File: config.mk
export PLATFORM = ihp-sg13g2
export DESIGN_NAME = branch_predict_unit_flat
export DESIGN_NICKNAME = d
export VERILOG_FILES = /design/src/rtl/branch_predict_unit_pkg.sv /design/src/rtl/branch_predict_unit_if.sv /design/src/rtl/branch_predict_unit_branch_compare.sv /design/src/rtl/branch_predict_unit.sv /design/src/flat_wrapper.sv
export SDC_FILE = /design/constraint.sdc
export NUM_CORES = 1
export LEC_CHECK = 0
export ABC_AREA = 1
export BUFFER_PORTS_ARGS = -buffer_cell sg13g2_buf_2
export CAP_MARGIN = 20
export CORE_MARGIN = 17
export CORE_UTILIZATION = 57
export CTS_CLUSTER_DIAMETER = 60
export CTS_CLUSTER_SIZE = 4
export DETAILED_ROUTE_END_ITERATION = 6
export GPL_TIMING_DRIVEN = 0
export PLACE_DENSITY = 0.94
export SYNTH_ARGS = -nofsm -noshare
export SYNTH_HDL_FRONTEND = slang
export SYNTH_SLANG_ARGS = --single-unit
File: constraint.sdc
create_clock -name clk -period 3.07 [get_ports clk]
set_input_delay 0.307 -clock clk [delete_from_list [all_inputs] [get_ports clk]]
set_output_delay 0.307 -clock clk [all_outputs]
set_load 0.01 [all_outputs]
File: src/rtl/branch_predict_unit_pkg.sv
// Shared definitions for the branch unit.
//  - br_type_e      : branch type codes carried on br_type (3 bits)
//  - is_cond_branch : true for the six conditional compare codes
//  - bht_weak_nt    : counter reset value (weakly not-taken) for a given width
package branch_predict_unit_pkg;

  typedef enum logic [2:0] {
    NOBRANCH = 3'd0,
    BEQ      = 3'd1,
    BNE      = 3'd2,
    BLT      = 3'd3,
    BLTU     = 3'd4,
    BGE      = 3'd5,
    BGEU     = 3'd6
  } br_type_e;

  function automatic logic is_cond_branch(input logic [2:0] code);
    return (code == BEQ) || (code == BNE) || (code == BLT) ||
           (code == BLTU) || (code == BGE) || (code == BGEU);
  endfunction

  // 2^(cnt_bits-1)-1 : the highest not-taken value; 0 for a 1-bit counter.
  function automatic int unsigned bht_weak_nt(input int unsigned cnt_bits);
    return (32'd1 << (cnt_bits - 1)) - 32'd1;
  endfunction

endpackage

File: src/rtl/branch_predict_unit_if.sv
// Bundle between the branch unit and the IF / EX pipeline stages.
//  IF side : if_pc -> pred_taken
//  EX side : ex_valid, ex_stall, ex_pc, ex_pred_taken, reg1, reg2, br_type
//            -> br, mispredict
//  Stats   : branch_cnt, mispredict_cnt
// master = pipeline side, slave = branch_predict_unit.
interface branch_predict_unit_if #(
  parameter int unsigned XLEN      = 32,
  parameter int unsigned STAT_BITS = 32
);
  logic [XLEN-1:0]      if_pc;
  logic                 pred_taken;
  logic                 ex_valid;
  logic                 ex_stall;
  logic [XLEN-1:0]      ex_pc;
  logic                 ex_pred_taken;
  logic [XLEN-1:0]      reg1;
  logic [XLEN-1:0]      reg2;
  logic [2:0]           br_type;
  logic                 br;
  logic                 mispredict;
  logic [STAT_BITS-1:0] branch_cnt;
  logic [STAT_BITS-1:0] mispredict_cnt;

  modport master (
    output if_pc, ex_valid, ex_stall, ex_pc, ex_pred_taken, reg1, reg2, br_type,
    input  pred_taken, br, mispredict, branch_cnt, mispredict_cnt
  );

  modport slave (
    input  if_pc, ex_valid, ex_stall, ex_pc, ex_pred_taken, reg1, reg2, br_type,
    output pred_taken, br, mispredict, branch_cnt, mispredict_cnt
  );
endinterface

File: src/rtl/branch_predict_unit_branch_compare.sv
// branch_compare: combinational XLEN-wide branch condition evaluation.
//  br_type, reg1, reg2 -> br (outcome), is_br (br_type is a conditional code)
// NOBRANCH and undefined codes resolve to br=0, is_br=0.
module branch_compare
  import branch_predict_unit_pkg::*;
#(
  parameter int unsigned XLEN = 32
) (
  input  logic [2:0]      br_type,
  input  logic [XLEN-1:0] reg1,
  input  logic [XLEN-1:0] reg2,
  output logic            br,
  output logic            is_br
);

  always_comb begin
    br    = 1'b0;
    is_br = is_cond_branch(br_type);
    case (br_type)
      BEQ:     br = (reg1 == reg2);
      BNE:     br = (reg1 != reg2);
      BLT:     br = ($signed(reg1) <  $signed(reg2));
      BGE:     br = ($signed(reg1) >= $signed(reg2));
      BLTU:    br = (reg1 <  reg2);
      BGEU:    br = (reg1 >= reg2);
      default: br = 1'b0;
    endcase
  end

endmodule

File: src/rtl/branch_predict_unit.sv
// branch_predict_unit: EX-stage branch resolution plus a PC-indexed table of
// saturating counters predicting taken/not-taken for IF, and saturating
// branch / mispredict statistics.
//  clk, rst_n : clock, synchronous active-low reset
//  bus        : branch_predict_unit_if slave (IF prediction, EX resolution, stats)
// Table read for IF has no bypass: a same-cycle update to the same entry
// becomes visible on the following cycle.
module branch_predict_unit
  import branch_predict_unit_pkg::*;
#(
  parameter int unsigned XLEN      = 32,
  parameter int unsigned BHT_DEPTH = 64,
  parameter int unsigned CNT_BITS  = 2,
  parameter int unsigned STAT_BITS = 32
) (
  input  logic                 clk,
  input  logic                 rst_n,
  branch_predict_unit_if.slave bus
);

  localparam int unsigned IDXW = $clog2(BHT_DEPTH);
  localparam logic [CNT_BITS-1:0] BHT_WEAK_NT = CNT_BITS'(bht_weak_nt(CNT_BITS));

  logic [CNT_BITS-1:0]  bht [BHT_DEPTH];
  logic [IDXW-1:0]      if_idx;
  logic [IDXW-1:0]      ex_idx;
  logic                 br;
  logic                 is_br;
  logic                 upd;
  logic                 mispredict;
  logic [CNT_BITS-1:0]  ex_cnt;
  logic [CNT_BITS-1:0]  ex_cnt_nxt;
  logic [STAT_BITS-1:0] branch_cnt;
  logic [STAT_BITS-1:0] mispredict_cnt;
  logic                 unused_pc_bits;

  // Word-aligned PCs: bits [1:0] and the bits above the index are not used.
  assign if_idx         = bus.if_pc[IDXW+1:2];
  assign ex_idx         = bus.ex_pc[IDXW+1:2];
  assign unused_pc_bits = ^{bus.if_pc, bus.ex_pc};

  branch_compare #(.XLEN(XLEN)) u_branch_compare (
    .br_type (bus.br_type),
    .reg1    (bus.reg1),
    .reg2    (bus.reg2),
    .br      (br),
    .is_br   (is_br)
  );

  // Mispredict is deliberately not gated by stall so hazard logic sees it
  // for every cycle the branch sits in EX; only the update is stall-gated.
  assign upd        = bus.ex_valid & ~bus.ex_stall & is_br;
  assign mispredict = bus.ex_valid & is_br & (br != bus.ex_pred_taken);

  always_comb begin
    ex_cnt     = bht[ex_idx];
    ex_cnt_nxt = ex_cnt;
    if (br) begin
      if (ex_cnt != '1) ex_cnt_nxt = ex_cnt + 1'b1;
    end else begin
      if (ex_cnt != '0) ex_cnt_nxt = ex_cnt - 1'b1;
    end
  end

  always_ff @(posedge clk) begin
    if (!rst_n) begin
      for (int unsigned i = 0; i < BHT_DEPTH; i++) bht[i] <= BHT_WEAK_NT;
      branch_cnt     <= '0;
      mispredict_cnt <= '0;
    end else if (upd) begin
      bht[ex_idx] <= ex_cnt_nxt;
      if (branch_cnt != '1) branch_cnt <= branch_cnt + 1'b1;
      if (mispredict && (mispredict_cnt != '1)) mispredict_cnt <= mispredict_cnt + 1'b1;
    end
  end

  assign bus.pred_taken     = bht[if_idx][CNT_BITS-1];
  assign bus.br             = br;
  assign bus.mispredict     = mispredict;
  assign bus.branch_cnt     = branch_cnt;
  assign bus.mispredict_cnt = mispredict_cnt;

endmodule

File: src/flat_wrapper.sv
// flat-port wrapper written by rule: the top's interface ports become plain ports
module branch_predict_unit_flat import branch_predict_unit_pkg::*;
#(
  parameter int unsigned XLEN      = 32,
  parameter int unsigned BHT_DEPTH = 64,
  parameter int unsigned CNT_BITS  = 2,
  parameter int unsigned STAT_BITS = 32
)
  (clk, rst_n, bus_if_pc, bus_ex_valid, bus_ex_stall, bus_ex_pc, bus_ex_pred_taken, bus_reg1, bus_reg2, bus_br_type, bus_pred_taken, bus_br, bus_mispredict, bus_branch_cnt, bus_mispredict_cnt);
  branch_predict_unit_if #(.XLEN(XLEN), .STAT_BITS(STAT_BITS)) bus_i ();
  input  logic clk;
  input  logic rst_n;
  input wire logic [$bits(bus_i.if_pc)-1:0] bus_if_pc;
  input wire logic [$bits(bus_i.ex_valid)-1:0] bus_ex_valid;
  input wire logic [$bits(bus_i.ex_stall)-1:0] bus_ex_stall;
  input wire logic [$bits(bus_i.ex_pc)-1:0] bus_ex_pc;
  input wire logic [$bits(bus_i.ex_pred_taken)-1:0] bus_ex_pred_taken;
  input wire logic [$bits(bus_i.reg1)-1:0] bus_reg1;
  input wire logic [$bits(bus_i.reg2)-1:0] bus_reg2;
  input wire logic [$bits(bus_i.br_type)-1:0] bus_br_type;
  output wire logic [$bits(bus_i.pred_taken)-1:0] bus_pred_taken;
  output wire logic [$bits(bus_i.br)-1:0] bus_br;
  output wire logic [$bits(bus_i.mispredict)-1:0] bus_mispredict;
  output wire logic [$bits(bus_i.branch_cnt)-1:0] bus_branch_cnt;
  output wire logic [$bits(bus_i.mispredict_cnt)-1:0] bus_mispredict_cnt;
  assign bus_i.if_pc = bus_if_pc;
  assign bus_i.ex_valid = bus_ex_valid;
  assign bus_i.ex_stall = bus_ex_stall;
  assign bus_i.ex_pc = bus_ex_pc;
  assign bus_i.ex_pred_taken = bus_ex_pred_taken;
  assign bus_i.reg1 = bus_reg1;
  assign bus_i.reg2 = bus_reg2;
  assign bus_i.br_type = bus_br_type;
  assign bus_pred_taken = bus_i.pred_taken;
  assign bus_br = bus_i.br;
  assign bus_mispredict = bus_i.mispredict;
  assign bus_branch_cnt = bus_i.branch_cnt;
  assign bus_mispredict_cnt = bus_i.mispredict_cnt;
  branch_predict_unit #(.XLEN(XLEN), .BHT_DEPTH(BHT_DEPTH), .CNT_BITS(CNT_BITS), .STAT_BITS(STAT_BITS)) u_core (.clk(clk), .rst_n(rst_n), .bus(bus_i));
endmodule
==> results of run 1 <==
## worst max-delay path by stage
stage / to / slack, ps / startpoint / cells past startpoint
after detailed placement: u_core.bus.mispredict_cnt[13]$_SDFFE_PN0P_ / -580 / u_core.bus.mispredict_cnt[0]$_SDFFE_PN0P_ / 20
final: u_core.bus.branch_cnt[14]$_SDFFE_PN0P_ / -70 / u_core.bus.branch_cnt[1]$_SDFFE_PN0P_ / 33
after global placement: u_core.bus.mispredict_cnt[5]$_SDFFE_PN0P_ / -110 / u_core.bus.mispredict_cnt[0]$_SDFFE_PN0P_ / 19
after CTS: u_core.bus.mispredict_cnt[10]$_SDFFE_PN0P_ / -10 / u_core.bus.mispredict_cnt[1]$_SDFFE_PN0P_ / 22
after global routing: u_core.bus.mispredict_cnt[2]$_SDFFE_PN0P_ / -260 / u_core.bus.mispredict_cnt[2]$_SDFFE_PN0P_ / 22
after floorplan: u_core.bus.mispredict_cnt[21]$_SDFFE_PN0P_ / 340 / u_core.bus.mispredict_cnt[0]$_SDFFE_PN0P_ / 19
## sequential cells by signal, summed over array words and instances (netlist names)
register and count:
u_core.bht 128, u_core.bus.branch_cnt 32, u_core.bus.mispredict_cnt 32
## through the flow
| stage | TNS (ps) | hold WS [ps] | total power, µW |
|---|---|---|---|
| 2_1_floorplan | 0 | 277 | 3620 |
| 3_3_place_gp | -2560 | 282 | 3770 |
| 3_5_place_dp | -44320 | 292 | 3820 |
| 4_1_cts | -12.3 | 135 | 6130 |
| 5_1_grt | -8610 | 214 | 6360 |
| 6_report | -486 | 231 | 6230 |
## cell type report
cell class | instances | area, µm² | area share
multi-input cells | 1051 | 9490 | 0.359
tie cells | 192 | 1390 | 0.0528
clock buffers | 49 | 1500 | 0.0570
repair buffers | 289 | 2410 | 0.0912
inverters | 291 | 1600 | 0.0607
flip-flops and latches | 192 | 9410 | 0.357
plain buffers | 63 | 590 | 0.0223
## logic make-up (layout without fill, tap and decap cells)
| group | count (synthesis) | after routing |
|---|---|---|
| other cells | 1 | 192 |
| compound gates | 345 | 345 |
| buf+inv | 354 | 692 |
| flops | 192 | 192 |
| simple gates | 682 | 682 |
| xor+xnor | 24 | 24 |
## cell usage in the layout (no fill, tap or decap), types with 62 or more instances in the layout
cell type	n
nand3_1	62
buf_2	157
dfrbpq_1	187
tiehi	192
inv_1	288
o21ai_1	105
buf_1	183
nand2_1	179
a21oi_1	84
nor2_1	239
a22oi_1	122
## Yosys cell counts, types with 3 or more instances
master    number
buf_1         53
a21oi_1       84
inv_1        288
nor2b_1       12
and2_1        38
nand3_1       62
nor2_2        26
nand4_1       15
nand3b_1       3
xnor2_1       21
xor2_1         3
nor3_2         6
o21ai_1      105
a22oi_1      122
nand2_2        5
nor2_1       246
a221oi_1      11
dfrbpq_1     192
buf_4          6
nor4_1        10
nand2b_1      34
a21o_1        23
nor3_1        33
nand2_1      190
## power by group
part           total, µW  internal [µW]  switching (µW)
registers           3320           3300            19.9
clock network       2380           1550             832
logic                533            170             363
total               6230           5020            1210
## what timing repair did
item | 4_1_cts | 5_1_grt
resized for setup | 13 | 28
setup endpoints to repair | 63 | 145
gates cloned | 0 | 0
pin swaps | 9 | 25
hold buffers | 0 | 0
setup buffers | 11 | 68
## metal layers
metal	wire [µm]	part of all wire	track usage	up-vias
Metal1	-	-	-	6209
Metal3	23700	0.38	0.205	1400
Metal2	26500	0.43	0.355	6122
Metal5	477	0.0077	0.00102	-
Metal4	11600	0.19	0.0304	102
## worst max-delay path, delay by kind of cell, from the launching register on
kind                   cells  cell delay (ps)
buffers and inverters      5              370
DFF                        1              200
and+or+nand+nor           28             2400
==> reports/results.tsv, run 1 <==
stage	metric	value	unit
status	run_status	finished, violations left	
status	failed_checks	fanout limit, setup timing	
drt	dr.pass1.iters	5	
clocking	clockRootBuffer	buf_8	
yosys	synthMuxAreaShare	0	
yosys	synth-xor-area-share	0.0166	
floorplanning	dieArea	51100	µm²
yosys	synthFlopType	dfrbpq_1	
cells_and_area	fin_util	0.729	
cells_and_area	design_area	26400	µm²
placed_design	dpl-instance-area	24200	µm²
yosys	synth_top_area_frac	0.448	
global_route	track_usage	0.143	
timing	finalCritPeriodShare	1.02	
cells_and_area	finalNetCount	2265	
drt	vias	13800	
timing	slew_headroom	0.856	
placed_design	dp_slack	-577	ps
pwr	power_density	236	nW/µm²
min_path	holdPathStages	3	
min_path	hp-start	rst_n	
job	drv_cap	0	
critical_path	cp_slowest_cell	dfrbpq_2	
placed_design	port_buffers	145	
timing	drv_slew	0	
global_route	antenna_found_initial	0	
global_route	grt_pass1_vias	12100	
yosys	synth_area	21000	µm²
floorplanning	n_tap_cell	0	
critical_path	cp-start-kind	flip-flop	
critical_path	r2r_setup_slack	-70	ps
clocking	cts.sinks	192	
pwr	irDropWorstVdd	6000	µV
drt	drc	0	
yosys	synth-seq-area-share	0.448	
cells_and_area	syn_to_final_growth	25.7	%
timing	hold_viol_final	0	
yosys	synth_area_leaders	dfrbpq_1 (45%), nor2_1 (8.5%), inv_1 (7.5%)	
cells_and_area	n_fill_cell	1506	
drt	viasPerCell	6.50	
drt	routed_wl	62300	µm
global_route	grt_max_degree	17	
clocking	cts_tree	built	
timing	drv_fanout	1	
yosys	netlist_instances	1598	
critical_path	r2r-start	u_core.bus.branch_cnt[1]$_SDFFE_PN0P_	
floorplanning	die_h	226	µm
floorplanning	coreArea	36200	µm²
drt	wire_per_inst	29.3	µm
cells_and_area	layout.cells.non_filler	2127	
timing	finalCriticalPeriod	3140	ps
critical_path	reg2reg_to	u_core.bus.branch_cnt[14]$_SDFFE_PN0P_	
yosys	synth-simple-area-share	0.265	
clocking	cts.path.max_buffers	3	
clocking	path_clk_slew	40	ps
floorplanning	start_util	0.580	
global_route	grt_pass1_wl	84900	µm
global_route	overflow	0	
floorplanning	io_pins	203	
timing	setup_violations	19	
min_path	holdPathEnd	u_core.bus.branch_cnt[2]$_SDFFE_PN0P_	
placed_design	gp_congestion	0.547	
cells_and_area	diodes	0	
timing	skew	17.0	ps
yosys	synth_seq_cells	192	
timing	max_freq	319	MHz
pwr	p_leak	0.801	µW
clocking	numCtsBuffers	49	
timing	worstMarginPinSlew	361	ps
timing	setup_slack	-68.5	ps
placed_design	dpl.cell_count	2000	
critical_path	critPathMaxFanout	8	
critical_path	crit_type	reg -> reg	
drt	drtIter0Drc	1461	
cells_and_area	drive_gt1_frac	0.134	
critical_path	cpPeakStageDelay	200	ps
drt	ant_nets	0	
floorplanning	num_rows	50	
placed_design	hpwl	41500	µm
critical_path	r2r_cells	33	
yosys	synth_compound_area_frac	0.166	
clocking	cts_max_level	5	
critical_path	crit_path_end_kind	flip-flop	
min_path	hold_path_class	in -> reg	
yosys	synth_area_per_cell	13.1	µm²
yosys	yosysWarnings	1	
critical_path	crit_arrival	3370	ps
yosys	synth_comb_area_leader	simple AND/OR/NAND/NOR gates	
critical_path	critPathMostFrequentCell	nand2_2	
critical_path	cp.required	3300	ps
clocking	clk_latency	380	ps
yosys	synth_cell_types	32	
yosys	synth_top_cell_by_area	dfrbpq_1	
floorplanning	die_x	226	µm
Power figures use the tool's default switching activity.
==> run 2, diff against run 1 <==
--- a/config.mk
+++ b/config.mk
@@ -15,6 +15,7 @@
 export DETAILED_ROUTE_END_ITERATION = 6
 export GPL_TIMING_DRIVEN = 0
 export PLACE_DENSITY = 0.94
+export SETUP_SLACK_MARGIN = 0.1
 export SYNTH_ARGS = -nofsm -noshare
 export SYNTH_HDL_FRONTEND = slang
 export SYNTH_SLANG_ARGS = --single-unit
==> run 2 against run 1 <==
The run still ends with fanout limit, setup timing unresolved. Die area stayed put. Wire length increased by 24%. Core utilization is 4.0 points higher. Combinational power rose by 12%. Critical path depth grew 11. Clock power is 3% higher. Maximum frequency fell by 17%. Sequential share of layout area is 1.8 points lower. Register-to-register slack worse by 630 ps. Clock skew rose by 9.8 ps. Final area is 5.4% higher. Largest cell class unchanged. Largest power group unchanged.
==> reports/results.tsv, run 2 (synthesis results as in run 1) <==
stage	metric	value	unit	change
timing	finalCritPeriodShare	1.23		+0.206
cells_and_area	largest_reg_flops	128		unchanged
drt	dr.pass1.iters	5		unchanged
critical_path	crit_path_end_kind	flip-flop		
global_route	grtUsagemetal2	0.378		+0.0236
global_route	grt_max_degree	17		unchanged
drt	viasPerCell	6.92		+6.4%
critical_path	crit_type	reg -> reg		
critical_path	cp-start-kind	flip-flop		
clocking	numCtsBuffers	49		unchanged
placed_design	dp_slack	-577	ps	unchanged
global_route	track_usage	0.151		+0.00805
cells_and_area	final_common_cell	inv_1		
clocking	path_clk_slew	40	ps	about the same
global_route	overflow	0		unchanged
pwr	p_leak	0.757	µW	-5.5%
drt	vias	15500		+12%
cells_and_area	finalNetCount	2383		+5.2%
timing	hold_viol_final	0		unchanged
clocking	clk_latency	390	ps	about the same
floorplanning	coreArea	36200	µm²	unchanged
clocking	cts_tree	built		
floorplanning	io_pins	203		unchanged
drt	routed_wl	77000	µm	+24%
clocking	cts.sinks	192		unchanged
global_route	grt_busiest_layer	Metal2		
global_route	use_metal3	0.212		+0.00683
cells_and_area	layout_common_cells	inv_1 (286), buf_1 (242), nor2_1 (226)		
pwr	power_density	229	nW/µm²	-3.0%
timing	rsz0062_at_grt	true		
placed_design	dpl.cell_count	2000		unchanged
min_path	hold_path_class	in -> reg		
floorplanning	num_rows	50		unchanged
cells_and_area	syn_to_final_growth	32.6	%	
timing	drv_fanout	1		unchanged
placed_design	hpwl	41500	µm	unchanged
floorplanning	die_h	226	µm	unchanged
floorplanning	die_x	226	µm	unchanged
floorplanning	n_tap_cell	0		unchanged
timing	max_freq	265	MHz	-17%
drt	drc	0		unchanged
pwr	power.total	6370	µW	+2.2%
drt	drtIter0Drc	2139		+46%
cells_and_area	diodes	0		unchanged
status	run_status	finished, violations left		
cells_and_area	multiInputGateArea	9680	µm²	+2.0%
critical_path	critPathMostFrequentCell	buf_1		
floorplanning	dieArea	51100	µm²	unchanged
cells_and_area	n_fill_cell	1322		-12%
job	drv_cap	0		unchanged
clocking	cts_max_level	5		unchanged
cells_and_area	drive_gt1_frac	0.173		+0.0388
clocking	clockRootBuffer	buf_8		
timing	worstMarginPinSlew	389	ps	+27.7 ps
timing	whs	163	ps	-67.8 ps
critical_path	critPathMaxFanout	3		-5
placed_design	port_buffers	145		unchanged
critical_path	cp_slowest_cell	dfrbpq_2		
timing	fin_tns_setup	-30710	ps	-30,220 ps
timing	finalCriticalPeriod	3770	ps	+632 ps
drt	ant_nets	0		unchanged
status	failed_checks	fanout limit, setup timing		
pwr	irDropWorstVdd	5630	µV	-6.2%
global_route	antenna_found_initial	0		unchanged
drt	wire_per_inst	34.3	µm	+17%
cells_and_area	reg_top3	u_core.bht: 128 flops, u_core.bus.branch_cnt: 32 flops, u_core.bus.mispredict_cnt: 32 flops		
global_route	metal4_usage	0.0346		+0.00419
placed_design	gp_congestion	0.547		unchanged
clocking	cts.path.max_buffers	3		unchanged
critical_path	cp.required	3340	ps	+40 ps
timing	setup_slack	-700	ps	-632 ps
cells_and_area	regArea	9410	µm²	unchanged
global_route	grt_pass1_vias	12400		+3.0%
cells_and_area	layout.cells.non_filler	2245		+5.5%
timing	skew	26.8	ps	+9.78 ps
cells_and_area	top_register	u_core.bht		
critical_path	cpPeakStageDelay	220	ps	+20 ps
timing	setup_violations	64		+45
clocking	cts_hold_buf	0		unchanged
floorplanning	start_util	0.580		unchanged
timing	slew_headroom	0.845		-0.0111
timing	drv_slew	0		unchanged
critical_path	crit_arrival	4040	ps	+670 ps
global_route	grt_pass1_wl	89500	µm	+5.4%
## run 2: cell count changes in the layout (fill, tap and decap cells not counted), moves of 4 or more
cell	before	now
nand2b_2	0	5
a21oi_1	84	72
buf_1	183	242
a21oi_2	0	12
buf_8	34	42
nor2_2	33	46
nor2_1	239	226
nand2_2	16	26
buf_2	157	202
nand2_1	179	169
nand2b_1	34	29
buf_16	18	22
## run 2: through the flow
| stage | instance area (µm²) | utilization |
|---|---|---|
| 2_1_floorplan | 22400 | - |
| 5_1_grt | 27800 | 0.769 |
| 3_5_place_dp | 24200 | 0.668 |
| 4_1_cts | 26200 | 0.723 |
| 6_report | 27800 | 0.769 |
| 3_3_place_gp | 23700 | 0.655 |
## run 2: per-layer routing
layer	routed length, µm	up-vias
Metal5	1450	-
Metal4	18700	299
Metal3	27000	1937
Metal2	29900	6847
Metal1	-	6445
## run 2: final cells by class
class	count	area share
multi-input combinational	1051	0.348
clock buffer	49	0.0540
timing repair buffer	407	0.128
tie	192	0.0500
buffer	63	0.0241
inverter	291	0.0580
sequential	192	0.338
## run 2: worst max-delay path, delay by kind of cell (launching register included)
family	cells	cell delay [ps]
buffers and inverters	38	2790
AND/OR/NAND/NOR	5	540
flip-flops	1	220
AO/OA/AOI/OAI	1	110
## run 2: what timing repair did
action                                  4_1_cts  5_1_grt
hold endpoints to repair                      0        0
gates cloned                                  0        0
gates resized for setup                      21      141
pin swaps                                    13       48
endpoints found under the setup margin      135      154
setup buffers                                54      142
## run 2: where the power goes
part / internal, µW / switching, µW
clock network: 1550 / 902
registers: 3300 / 23.6
logic: 190 / 409
## run 2: final timing paths
check	from	end	slack, ps	cells after the start
hold reg to reg	u_core.bht[25][0]$_SDFFCE_PN1P_	u_core.bht[25][0]$_SDFFCE_PN1P_	300	2
hold / removal	rst_n	u_core.bus.branch_cnt[2]$_SDFFE_PN0P_	160	3
setup / recovery	u_core.bus.mispredict_cnt[2]$_SDFFE_PN0P_	u_core.bus.mispredict_cnt[4]$_SDFFE_PN0P_	-700	44
setup reg to reg	u_core.bus.mispredict_cnt[2]$_SDFFE_PN0P_	u_core.bus.mispredict_cnt[4]$_SDFFE_PN0P_	-700	44
